`config.mk`:
```
export PLATFORM = ihp-sg13g2
export DESIGN_NAME = stopwatch_count_ctrl
export DESIGN_NICKNAME = d
export VERILOG_FILES = /design/src/rtl/stopwatch_count_ctrl.sv
export SDC_FILE = /design/constraint.sdc
export NUM_CORES = 1
export LEC_CHECK = 0
export BUFFER_PORTS_ARGS = -buffer_cell sg13g2_buf_2
export CORE_MARGIN = 18
export CORE_UTILIZATION = 56
export CTS_CLUSTER_SIZE = 6
export DETAILED_ROUTE_END_ITERATION = 12
export PLACE_DENSITY = 0.82
export SLEW_MARGIN = 20
export SYNTH_ARGS = -nofsm -noshare
export SYNTH_HDL_FRONTEND = slang
export SYNTH_SLANG_ARGS = --single-unit
```
`constraint.sdc`:
```
create_clock -name clk -period 1.66 [get_ports clk]
set_input_delay 0.249 -clock clk [delete_from_list [all_inputs] [get_ports clk]]
set_output_delay 0.249 -clock clk [all_outputs]
set_load 0.02 [all_outputs]
```
`src/rtl/stopwatch_count_ctrl.sv`:
```
// stopwatch_count_ctrl
//
// Control core of a stopwatch with a bounded 14-bit count. A prescaler turns
// the system clock into count steps; an FSM (IDLE/RUN/PAUSE/DONE) reacts to
// rising edges of the debounced start and clear buttons. The +1/-1 arithmetic
// and the reload value live upstream: this block only selects when to take
// next_val or load_val and keeps the result inside 0..LIMIT_HI.
//
// Parameters
//   TICK_DIV  clock cycles per count step (>= 2)
//   LIMIT_HI  upper count bound
//
// Ports
//   clk        in   system clock, rising edge
//   rst        in   synchronous active-high reset
//   start_btn  in   debounced level, rising edge = start/stop request
//   clear_btn  in   debounced level, rising edge = reload request
//   mode       in   [1:0] 00 up/0, 01 up/switches, 10 down/9999, 11 down/switches
//   next_val   in   [13:0] upstream count+1 or count-1
//   load_val   in   [13:0] upstream reload value
//   count      out  [13:0] registered count
//   running    out  high while in RUN
//   at_limit   out  high while in DONE
//   tick       out  one-cycle pulse on each prescaler wrap in RUN

module stopwatch_count_ctrl #(
    parameter int TICK_DIV = 1000000,
    parameter int LIMIT_HI = 9999
) (
    input  logic        clk,
    input  logic        rst,
    input  logic        start_btn,
    input  logic        clear_btn,
    input  logic [1:0]  mode,
    input  logic [13:0] next_val,
    input  logic [13:0] load_val,
    output logic [13:0] count,
    output logic        running,
    output logic        at_limit,
    output logic        tick
);

    localparam int              PW         = (TICK_DIV > 2) ? $clog2(TICK_DIV) : 1;
    localparam logic [PW-1:0]   PRESC_LAST = PW'(TICK_DIV - 1);
    localparam logic [13:0]     LIM        = 14'(LIMIT_HI);

    typedef enum logic [1:0] {
        IDLE,
        RUN,
        PAUSE,
        DONE
    } state_t;

    state_t        state;
    state_t        state_next;
    logic [PW-1:0] presc;
    logic [PW-1:0] presc_next;
    logic [13:0]   count_next;
    logic          tick_next;

    logic          start_q;
    logic          clear_q;
    logic          armed;
    logic          start_edge;
    logic          clear_edge;

    logic [13:0]   limit;
    logic [13:0]   load_clamped;
    logic [13:0]   step_val;

    // armed stays low for the first cycle after reset so that a button held
    // high through reset release is captured into start_q/clear_q without
    // being seen as a fresh press.
    assign start_edge = armed & start_btn & ~start_q;
    assign clear_edge = armed & clear_btn & ~clear_q;

    // Up-counting modes stop at LIMIT_HI, down-counting modes stop at 0.
    assign limit = mode[1] ? 14'd0 : LIM;

    // Clamp both upstream operands so count can never leave 0..LIMIT_HI,
    // whatever the switches or the upstream mux present.
    assign load_clamped = (load_val > LIM) ? LIM : load_val;
    assign step_val     = (next_val > LIM) ? LIM : next_val;

    // Next-state logic. A clear press wins over everything else in the same
    // cycle; otherwise each state handles start presses and, in RUN, the
    // prescaler wrap that produces a count step.
    always_comb begin
        state_next = state;
        count_next = count;
        presc_next = presc;
        tick_next  = 1'b0;

        if (clear_edge) begin
            state_next = IDLE;
            count_next = load_clamped;
            presc_next = '0;
        end else begin
            case (state)
                IDLE: begin
                    if (start_edge) begin
                        presc_next = '0;
                        state_next = (count == limit) ? DONE : RUN;
                    end
                end
                PAUSE: begin
                    // Prescaler is left where the pause froze it so that the
                    // interrupted step resumes rather than restarts.
                    if (start_edge) begin
                        state_next = (count == limit) ? DONE : RUN;
                    end
                end
                RUN: begin
                    if (start_edge) begin
                        state_next = PAUSE;
                    end else if (presc == PRESC_LAST) begin
                        presc_next = '0;
                        tick_next  = 1'b1;
                        if (count == limit) begin
                            state_next = DONE;
                        end else begin
                            count_next = step_val;
                            if (step_val == limit) begin
                                state_next = DONE;
                            end
                        end
                    end else begin
                        presc_next = presc + 1'b1;
                    end
                end
                DONE: begin
                    state_next = DONE;
                end
                default: begin
                    state_next = IDLE;
                end
            endcase
        end
    end

    // State and output registers. running/at_limit are decoded from the next
    // state so they change on the same edge as the state itself.
    always_ff @(posedge clk) begin
        if (rst) begin
            state    <= IDLE;
            count    <= '0;
            presc    <= '0;
            tick     <= 1'b0;
            running  <= 1'b0;
            at_limit <= 1'b0;
            start_q  <= 1'b0;
            clear_q  <= 1'b0;
            armed    <= 1'b0;
        end else begin
            state    <= state_next;
            count    <= count_next;
            presc    <= presc_next;
            tick     <= tick_next;
            running  <= (state_next == RUN);
            at_limit <= (state_next == DONE);
            start_q  <= start_btn;
            clear_q  <= clear_btn;
            armed    <= 1'b1;
        end
    end

endmodule

```
==> impl_metrics.ini, run 1 <==
[timing]
setup_viol_count_final = 0
holdWs_ns = 0.163
tns_ns = 0
timing.fmax_mhz = 650
slew_headroom_pct = 87.5
worst_pin_slew_ns = 0.314
min_period_ns = 1.54
slew_viol_final = 0
drv_fanout = 0
finalHoldViolCount = 0
rsz0062_at_grt = false
post-route-period-util_pct = 92.6
fin_skew_ns = 0.00497

[power_and_ir_drop]
p_leak_nw = 165
p_per_area_nw_per_um2 = 381
switching_power_mw = 0.358
power_mw = 2.04
seqPwrFrac_pct = 68.9
ir_worst_vdd_mv = 3.51
p_int_mw = 1.68
p_comb_share_pct = 9.6
sw_frac_of_total_pct = 17.5
power_frac_clock_pct = 21.4

[yosys]
synth-seq-area-share_pct = 46.6
ys_seq_elements = 42
syn_avg_cell_area_um2 = 15.2
yosys_warnings = 1
synth_ff_type = dfrbpq_1
syn_area_um2 = 4410
syn-instance-count = 291
ys_types = 32

[clock_tree]
cts_root_buffer = buf_4
cts_made_buffers = 9
cts_tree = built
clockBufferDepth = 2
insertion_delay_ns = 0.22
cts_sinks = 42
clk_pin_slew_ns = 0.05
htree_num_levels = 3

[floorplan]
die_h_um = 125
taps = 0
start_util_pct = 57.5
core_area_um2 = 7680
rows = 23
io_pins = 51
fp.dieW_um = 125
dieArea_um2 = 15600

[critical_path]
cp_top_family = compound AO/OA/AOI/OAI gates
cp_num_cells = 7
r2r_slack_ns = 0.12
reg2reg_depth = 7
r2r-start = presc[2]$_SDFFE_PP0P_
cp-startpoint = presc[2]$_SDFFE_PP0P_
crit_path_end = presc[19]$_SDFFE_PP0P_
critPathArrivalTime_ns = 1.63
path_cells = nand4_1 -> or4_1 -> o21ai_1 -> buf_1 -> a21oi_1 -> o21ai_1 -> a21oi_1
path_class = flip-flop to flip-flop
critPathMaxFanout = 6
endpoint_kind = flip-flop
slowest_stage = or4_1
worst_setup_path_start_kind = flip-flop
r2r-end = presc[19]$_SDFFE_PP0P_
critPathMaxStageDelay_ns = 0.29
crit_buf_inv = 1
required_ns = 1.76

[drt]
num_vias = 2341
wirelength_um = 8390
drt_first_pass_iters = 4
post-route-drc-count = 0
wl_per_cell_um = 20.8
drt-vias-per-instance = 5.81
postRouteAntennaNets = 0
drt_iter0_drc = 166

[cells_and_area]
fin_nets = 433
diodes = 0
multi_input_area_um2 = 2140
areaGrowthSynthToFinish_pct = 21.5
seq_area_um2 = 2060
layout_common_cells = buf_2, dfrbpq_1, tiehi
drive_gt1_share_pct = 16.6
fillers = 392
design_area_um2 = 5360
layout_commonest_cell = buf_2

[placement]
place_area_um2 = 5190
portBuffers = 49
hpwlAfterDp_um = 6870
gp_congestion = 0.472

[min_path]
hold_path.class = primary input to flip-flop

[global_route]
grt_pass1_vias = 2381
grt_util_all_layers_pct = 7.66
gr-total-overflow = 0
grt_max_degree = 9
grt_pass1_wl_um = 13600
antenna_found_initial = 0

[job]
drv_cap = 0

[outcome]
status = finished clean
worst min-delay path by stage:
stage | from | endpoint | slack [ns] | depth (start not counted)
detailed placement | presc[7]$_SDFFE_PP0P_ | presc[7]$_SDFFE_PP0P_ | 0.29 | 2
finish | rst | count[11]$_SDFFE_PP0P_ | 0.16 | 2
floorplan | presc[7]$_SDFFE_PP0P_ | presc[7]$_SDFFE_PP0P_ | 0.27 | 2
global placement | presc[7]$_SDFFE_PP0P_ | presc[7]$_SDFFE_PP0P_ | 0.29 | 2
CTS | rst | count[11]$_SDFFE_PP0P_ | 0.16 | 2
global route | rst | count[11]$_SDFFE_PP0P_ | 0.15 | 2
power groups by stage:
stage / Combinational, mW / Sequential [mW] / Clock, mW
after floorplan: 0.110 / 1.43 / 0
after global placement: 0.189 / 1.42 / 0
after detailed placement: 0.193 / 1.43 / 0
after CTS: 0.194 / 1.41 / 0.455
after global routing: 0.219 / 1.41 / 0.495
final: 0.197 / 1.41 / 0.438
sequential cells by signal, indices dropped and copies added (netlist names):
name and cells:
state 2, clear_q 1, presc 20, at_limit 1, start_q 1, running 1, count 14, armed 1
tick 1
cell families after synthesis:
logic type | synth area share [%]
buf+inv | 4.97
compound gates | 14.3
flops | 46.6
xor+xnor | 3.62
other cells | 0.164
mux | 0.411
simple gates | 29.9
synthesized netlist by cell type, types with 9 or more instances:
cell	number	area share [%]
dfrbpq_1	42	47
a21oi_1	28	5.8
nand2_1	25	4.1
inv_1	23	2.8
nor2_1	21	3.5
o21ai_1	17	3.5
a22oi_1	12	2.9
nand2b_1	11	2.3
nand3_1	11	2.3
nand3b_1	11	3.2
nand4_1	11	2.7
nor2b_1	9	1.8
nor3_1	9	1.8
layer usage:
| metal | vias up | part of all wire, % | global-route usage [%] | wire length (um) |
|---|---|---|---|---|
| Metal1 | 1233 | - | - | - |
| Metal2 | 1040 | 55 | 20.7 | 4620 |
| Metal3 | 68 | 41 | 11.2 | 3470 |
| Metal4 | 0 | 3.6 | 0 | 298 |
| Metal5 | - | 0 | 0 | 0 |
worst register-to-register path, stage delays in order, from the launching register on:
cell and delay, ns:
dfrbpq_1 0.24, nand4_1 0.18, or4_1 0.29, o21ai_1 0.22, buf_1 0.19, a21oi_1 0.06, o21ai_1 0.13, a21oi_1 0.10
per-stage QoR:
step	util [%]	worst slack, ns	cells
after detailed placement	67.6	0.145	388
final	69.8	0.122	403
after global routing	69.8	0.0153	403
after global placement	67.6	0.206	388
after floorplan	-	0.390	332
after CTS	69.7	0.131	403
cell type report:
| type | instances | area share, % |
|---|---|---|
| Multi-Input combinational cell | 215 | 39.9 |
| Sequential cell | 42 | 38.4 |
| Timing Repair Buffer | 66 | 10.6 |
| Tie cell | 42 | 5.69 |
| Clock buffer | 9 | 2.44 |
| Inverter | 23 | 2.34 |
| Clock inverter | 6 | 0.609 |
repair_timing:
action | CTS | global route
setup buffers | 0 | 0
setup endpoints to repair | 0 | 7
hold buffers | 0 | 0
resized for setup | 0 | 1
Power figures use the tool's default switching activity.
==> inputs of run 2 (changes only) <==
--- a/config.mk
+++ b/config.mk
@@ -6,6 +6,7 @@
 export NUM_CORES = 1
 export LEC_CHECK = 0
 export BUFFER_PORTS_ARGS = -buffer_cell sg13g2_buf_2
+export CAP_MARGIN = 40
 export CORE_MARGIN = 18
 export CORE_UTILIZATION = 56
 export CTS_CLUSTER_SIZE = 6
==> constraint.sdc (replaced) <==
create_clock -name clk -period 1.66 [get_ports clk]
set_input_delay 0.166 -clock clk [delete_from_list [all_inputs] [get_ports clk]]
set_output_delay 0.166 -clock clk [all_outputs]
set_load 0.02 [all_outputs]
==> run 2 against run 1 <==
- clock skew up 0.00059 ns
- highest routed layer is now Metal5
- hold slack worse by 0.081 ns
- sequential share of layout area about the same
- critical path type unchanged
- critical endpoint is now count[4]$_SDFFE_PP0P_
==> impl_metrics.ini, run 2 (same netlist as run 1, synthesis figures left out) <==
[drt]
postRouteAntennaNets = 0
post-route-drc-count = 0
wl_per_cell_um = 20.9
drt-vias-per-instance = 5.69
drt_iter0_drc = 122
drt_first_pass_iters = 4
wirelength_um = 8420
num_vias = 2292

[floorplan]
io_pins = 51
dieArea_um2 = 15600
die_h_um = 125
fp.dieW_um = 125
rows = 23
core_area_um2 = 7680
start_util_pct = 57.5
taps = 0

[timing]
setup_viol_count_final = 0
slew_viol_final = 0
setup_slack_ns = 0.141
drv_fanout = 0
tns_ns = 0
min_period_ns = 1.52
finalHoldViolCount = 0
post-route-period-util_pct = 91.5
timing.fmax_mhz = 658
slew_headroom_pct = 88.3
fin_skew_ns = 0.00556
rsz0062_at_grt = false
worst_pin_slew_ns = 0.294

[critical_path]
slowest_stage = or4_1
path_cells = nand4_1 -> or4_1 -> nor3_2 -> a21oi_2 -> buf_1 -> buf_1 -> nand2_1 -> a21oi_1
required_ns = 1.77
critPathMaxStageDelay_ns = 0.29
reg2reg_depth = 8
r2r-start = presc[2]$_SDFFE_PP0P_
crit_buf_inv = 2
worst_setup_path_start_kind = flip-flop
r2r_slack_ns = 0.14
path_class = flip-flop to flip-flop
cp_top_family = simple AND/OR/NAND/NOR gates
cp_common_cell = buf_1
critPathMaxFanout = 8
critPathArrivalTime_ns = 1.63
r2r-end = count[4]$_SDFFE_PP0P_
endpoint_kind = flip-flop

[placement]
dpl_worst_slack_ns = 0.108
hpwlAfterDp_um = 6820
portBuffers = 49
gp_congestion = 0.471

[clock_tree]
htree_num_levels = 3
clk_pin_slew_ns = 0.04
cts_sinks = 42
clockBufferDepth = 2
cts_root_buffer = buf_4
insertion_delay_ns = 0.23
ctsHoldBuffers = 0
cts_tree = built
cts_made_buffers = 9

[power_and_ir_drop]
power_mw = 2.04
p_per_area_nw_per_um2 = 380
p_leak_nw = 168
ir_worst_vdd_mv = 3.26

[global_route]
grt_util_all_layers_pct = 7.57
grt_pass1_wl_um = 13300
antenna_found_initial = 0
gr-total-overflow = 0
grt_pass1_vias = 2254
grt_max_degree = 9

[cells_and_area]
utilization_pct = 69.8
areaGrowthSynthToFinish_pct = 21.4
layout_common_cells = buf_2, dfrbpq_1, tiehi
largest_reg_flops = 20
largest_register = presc
drive_gt1_share_pct = 16.4
diodes = 0
layout_commonest_cell = buf_2
reg_top3 = presc: 20 flops, count: 14 flops, state: 2 flops
fillers = 374
fin_nets = 433

[min_path]
hold_end = count[11]$_SDFFE_PP0P_
hold_start = rst
hold-path-cell-count = 2
hold_path.class = primary input to flip-flop

[outcome]
status = finished clean

[job]
drv_cap = 0
## run 2: cell types whose count changed in the layout (fill, tap and decap cells not counted)
cell,before,now
buf_2,50,49
buf_1,16,17
## run 2: worst max path at each step
stage / endpoint / depth (start not counted) / slack, ns / from
2_1_floorplan: presc[18]$_SDFFE_PP0P_ / 7 / 0.39 / presc[2]$_SDFFE_PP0P_
6_report: count[4]$_SDFFE_PP0P_ / 8 / 0.14 / presc[2]$_SDFFE_PP0P_
3_5_place_dp: presc[11]$_SDFFE_PP0P_ / 8 / 0.11 / start_btn
3_3_place_gp: presc[7]$_SDFFE_PP0P_ / 7 / 0.20 / start_btn
4_1_cts: presc[11]$_SDFFE_PP0P_ / 7 / 0.14 / armed$_DFF_P_
5_1_grt: count[4]$_SDFFE_PP0P_ / 8 / 0.03 / presc[2]$_SDFFE_PP0P_
## run 2: per-stage QoR
stage | cell area [um^2] | hold slack, ns | cells
after floorplan | 4710 | 0.256 | 332
after global placement | 5160 | 0.291 | 385
after detailed placement | 5160 | 0.288 | 385
after CTS | 5330 | 0.0766 | 400
after global routing | 5360 | 0.0658 | 403
final | 5360 | 0.0821 | 403
## run 2: report_power, final
group	switching (mW)	internal, mW
Sequential	0.0128	1.40
Clock	0.222	0.210
Combinational	0.118	0.0797
Total	0.353	1.68
## run 2: metal layers
layer	track usage [%]	wire length, um
Metal5	0	20
Metal4	0	323
Metal3	11.0	3340
Metal2	20.6	4740
## run 2: area by class of cell
class | count | area (um^2) | area share (%)
clock buffer | 9 | 131 | 2.44
clock inverter | 6 | 32.7 | 0.609
inverter | 23 | 125 | 2.34
multi-input combinational | 215 | 2140 | 39.9
sequential | 42 | 2060 | 38.4
tie | 42 | 305 | 5.69
timing repair buffer | 66 | 568 | 10.6
## run 2: what timing repair did
action / in CTS / in global routing
setup buffers: 0 / 3
gates resized for setup: 0 / 1
endpoints found under the hold margin: 0 / 0
endpoints found under the setup margin: 0 / 8
==> inputs of run 3 (changes only) <==
--- a/config.mk
+++ b/config.mk
@@ -9,9 +9,11 @@
 export CAP_MARGIN = 40
 export CORE_MARGIN = 18
 export CORE_UTILIZATION = 56
+export CTS_BUF_LIST = sg13g2_buf_16
 export CTS_CLUSTER_SIZE = 6
 export DETAILED_ROUTE_END_ITERATION = 12
 export PLACE_DENSITY = 0.82
+export SKIP_CTS_REPAIR_TIMING = 1
 export SLEW_MARGIN = 20
 export SYNTH_ARGS = -nofsm -noshare
 export SYNTH_HDL_FRONTEND = slang
==> run 3 against run 2 <==
- clock power increased to 2.6 times the previous value
- via count increased by 0.65%
- sequential power about the same
- wire length increased by 0.64%
- sequential share of layout area decreased by 1.8 points
- critical path type unchanged
- largest power group unchanged
==> impl_metrics.ini, run 3 (same netlist as run 1, synthesis figures left out) <==
[timing]
drv_fanout = 0
rsz0062_at_grt = false
tns_ns = 0
slew_viol_final = 0
setup_viol_count_final = 0
post-route-period-util_pct = 90.9
worst_pin_slew_ns = 0.283
timing.fmax_mhz = 663
min_period_ns = 1.51
fin_skew_ns = 0.00201
finalHoldViolCount = 0
slew_headroom_pct = 88.7
setup_slack_ns = 0.152

[clock_tree]
clk_pin_slew_ns = 0.02
cts_tree = built
clockBufferDepth = 2
cts_sinks = 42
cts_root_buffer = buf_16
cts_made_buffers = 9
htree_num_levels = 3
insertion_delay_ns = 0.16

[power_and_ir_drop]
p_leak_nw = 160
ir_worst_vdd_mv = 6.05
sw_frac_of_total_pct = 16.3
p_per_area_nw_per_um2 = 484
p_int_mw = 2.28
seqPwrFrac_pct = 52.0
power_frac_clock_pct = 40.8
p_comb_share_pct = 7.2
switching_power_mw = 0.443

[min_path]
hold_start = rst
hold_path.class = primary input to flip-flop

[critical_path]
worst_setup_path_start_kind = flip-flop
slowest_stage = or4_1
required_ns = 1.70
path_class = flip-flop to flip-flop
cp_top_family = simple AND/OR/NAND/NOR gates
r2r_slack_ns = 0.15
cp-startpoint = presc[3]$_SDFFE_PP0P_
path_cells = nand4_1 -> or4_1 -> nor3_2 -> a21oi_2 -> buf_1 -> buf_1 -> nand2_1 -> a21oi_1
critPathArrivalTime_ns = 1.55
crit_buf_inv = 2
cp_common_cell = buf_1
endpoint_kind = flip-flop
r2r-start = presc[3]$_SDFFE_PP0P_
critPathMaxFanout = 8
critPathMaxStageDelay_ns = 0.28

[global_route]
grt_max_degree = 9
grt_pass1_vias = 2279
use_metal2_pct = 21.2
gr-total-overflow = 0
busiest_layer = Metal2
globalRoutemetal4Util_pct = 0
antenna_found_initial = 0
grtUsagemetal3_pct = 11.1
grt_pass1_wl_um = 13600
grt_util_all_layers_pct = 7.74

[cells_and_area]
layout_common_cells = buf_2, dfrbpq_1, tiehi
diodes = 0
drive_gt1_share_pct = 16.4
largest_reg_flops = 20
largest_register = presc
layout_commonest_cell = buf_2
utilization_pct = 73.3
fin_cells = 402
reg_top3 = presc: 20 flops, count: 14 flops, state: 2 flops
fin_nets = 432
areaGrowthSynthToFinish_pct = 27.5

[drt]
wl_metal3_um = 3380
drt_iter0_drc = 115
drt_first_pass_iters = 4
wirelength_um = 8470
num_vias = 2307
wl_per_cell_um = 21.1
dr_wl_metal4_um = 340
postRouteAntennaNets = 0
post-route-drc-count = 0
drt-vias-per-instance = 5.74
wl_metal2_um = 4750

[placement]
hpwlAfterDp_um = 6820
portBuffers = 49
dpl_worst_slack_ns = 0.108
gp_congestion = 0.471
dp_cells = 385

[job]
drv_cap = 0

[floorplan]
core_area_um2 = 7680
rows = 23
dieArea_um2 = 15600
taps = 0
fp.dieW_um = 125
start_util_pct = 57.5
io_pins = 51
die_h_um = 125

[outcome]
status = finished clean
[run 3: changes by cell type in the layout (fill, tap and decap cells not counted)]
| cell | delta |
|---|---|
| buf_16 | +9 |
| buf_4 | -9 |
| buf_1 | -1 |
[run 3: final timing paths]
kind,depth (start not counted),to
setup / recovery,8,count[11]$_SDFFE_PP0P_
hold / removal,2,count[11]$_SDFFE_PP0P_
setup reg to reg,8,count[11]$_SDFFE_PP0P_
hold reg to reg,2,presc[7]$_SDFFE_PP0P_
[run 3: through the flow]
step	power (mW)	instance area (um^2)	hold WS, ns
detailed placement	1.62	5160	0.288
global placement	1.61	5160	0.291
finish	2.72	5630	0.164
floorplan	1.54	4710	0.256
CTS	2.74	5600	0.162
global route	2.81	5630	0.171
[run 3: area by class of cell]
class	count	area, um^2
flip-flops and latches	42	2060
inverters	23	125
multi-input cells	215	2140
repair buffers	65	561
clock buffers	9	408
clock inverters	6	32.7
fillers	356	2050
tie cells	42	305
[run 3: routing by layer]
layer | vias up | part of all wire (%)
Metal5 | - | 0
Metal4 | 0 | 4.0
Metal3 | 77 | 40
Metal2 | 1004 | 56
Metal1 | 1226 | -
[run 3: power groups by stage]
| stage | registers [mW] | clock network (mW) | logic (mW) |
|---|---|---|---|
| final | 1.42 | 1.11 | 0.196 |
| after global routing | 1.42 | 1.17 | 0.218 |
| after CTS | 1.42 | 1.13 | 0.193 |
| after floorplan | 1.43 | 0 | 0.110 |
| after global placement | 1.42 | 0 | 0.187 |
| after detailed placement | 1.43 | 0 | 0.192 |
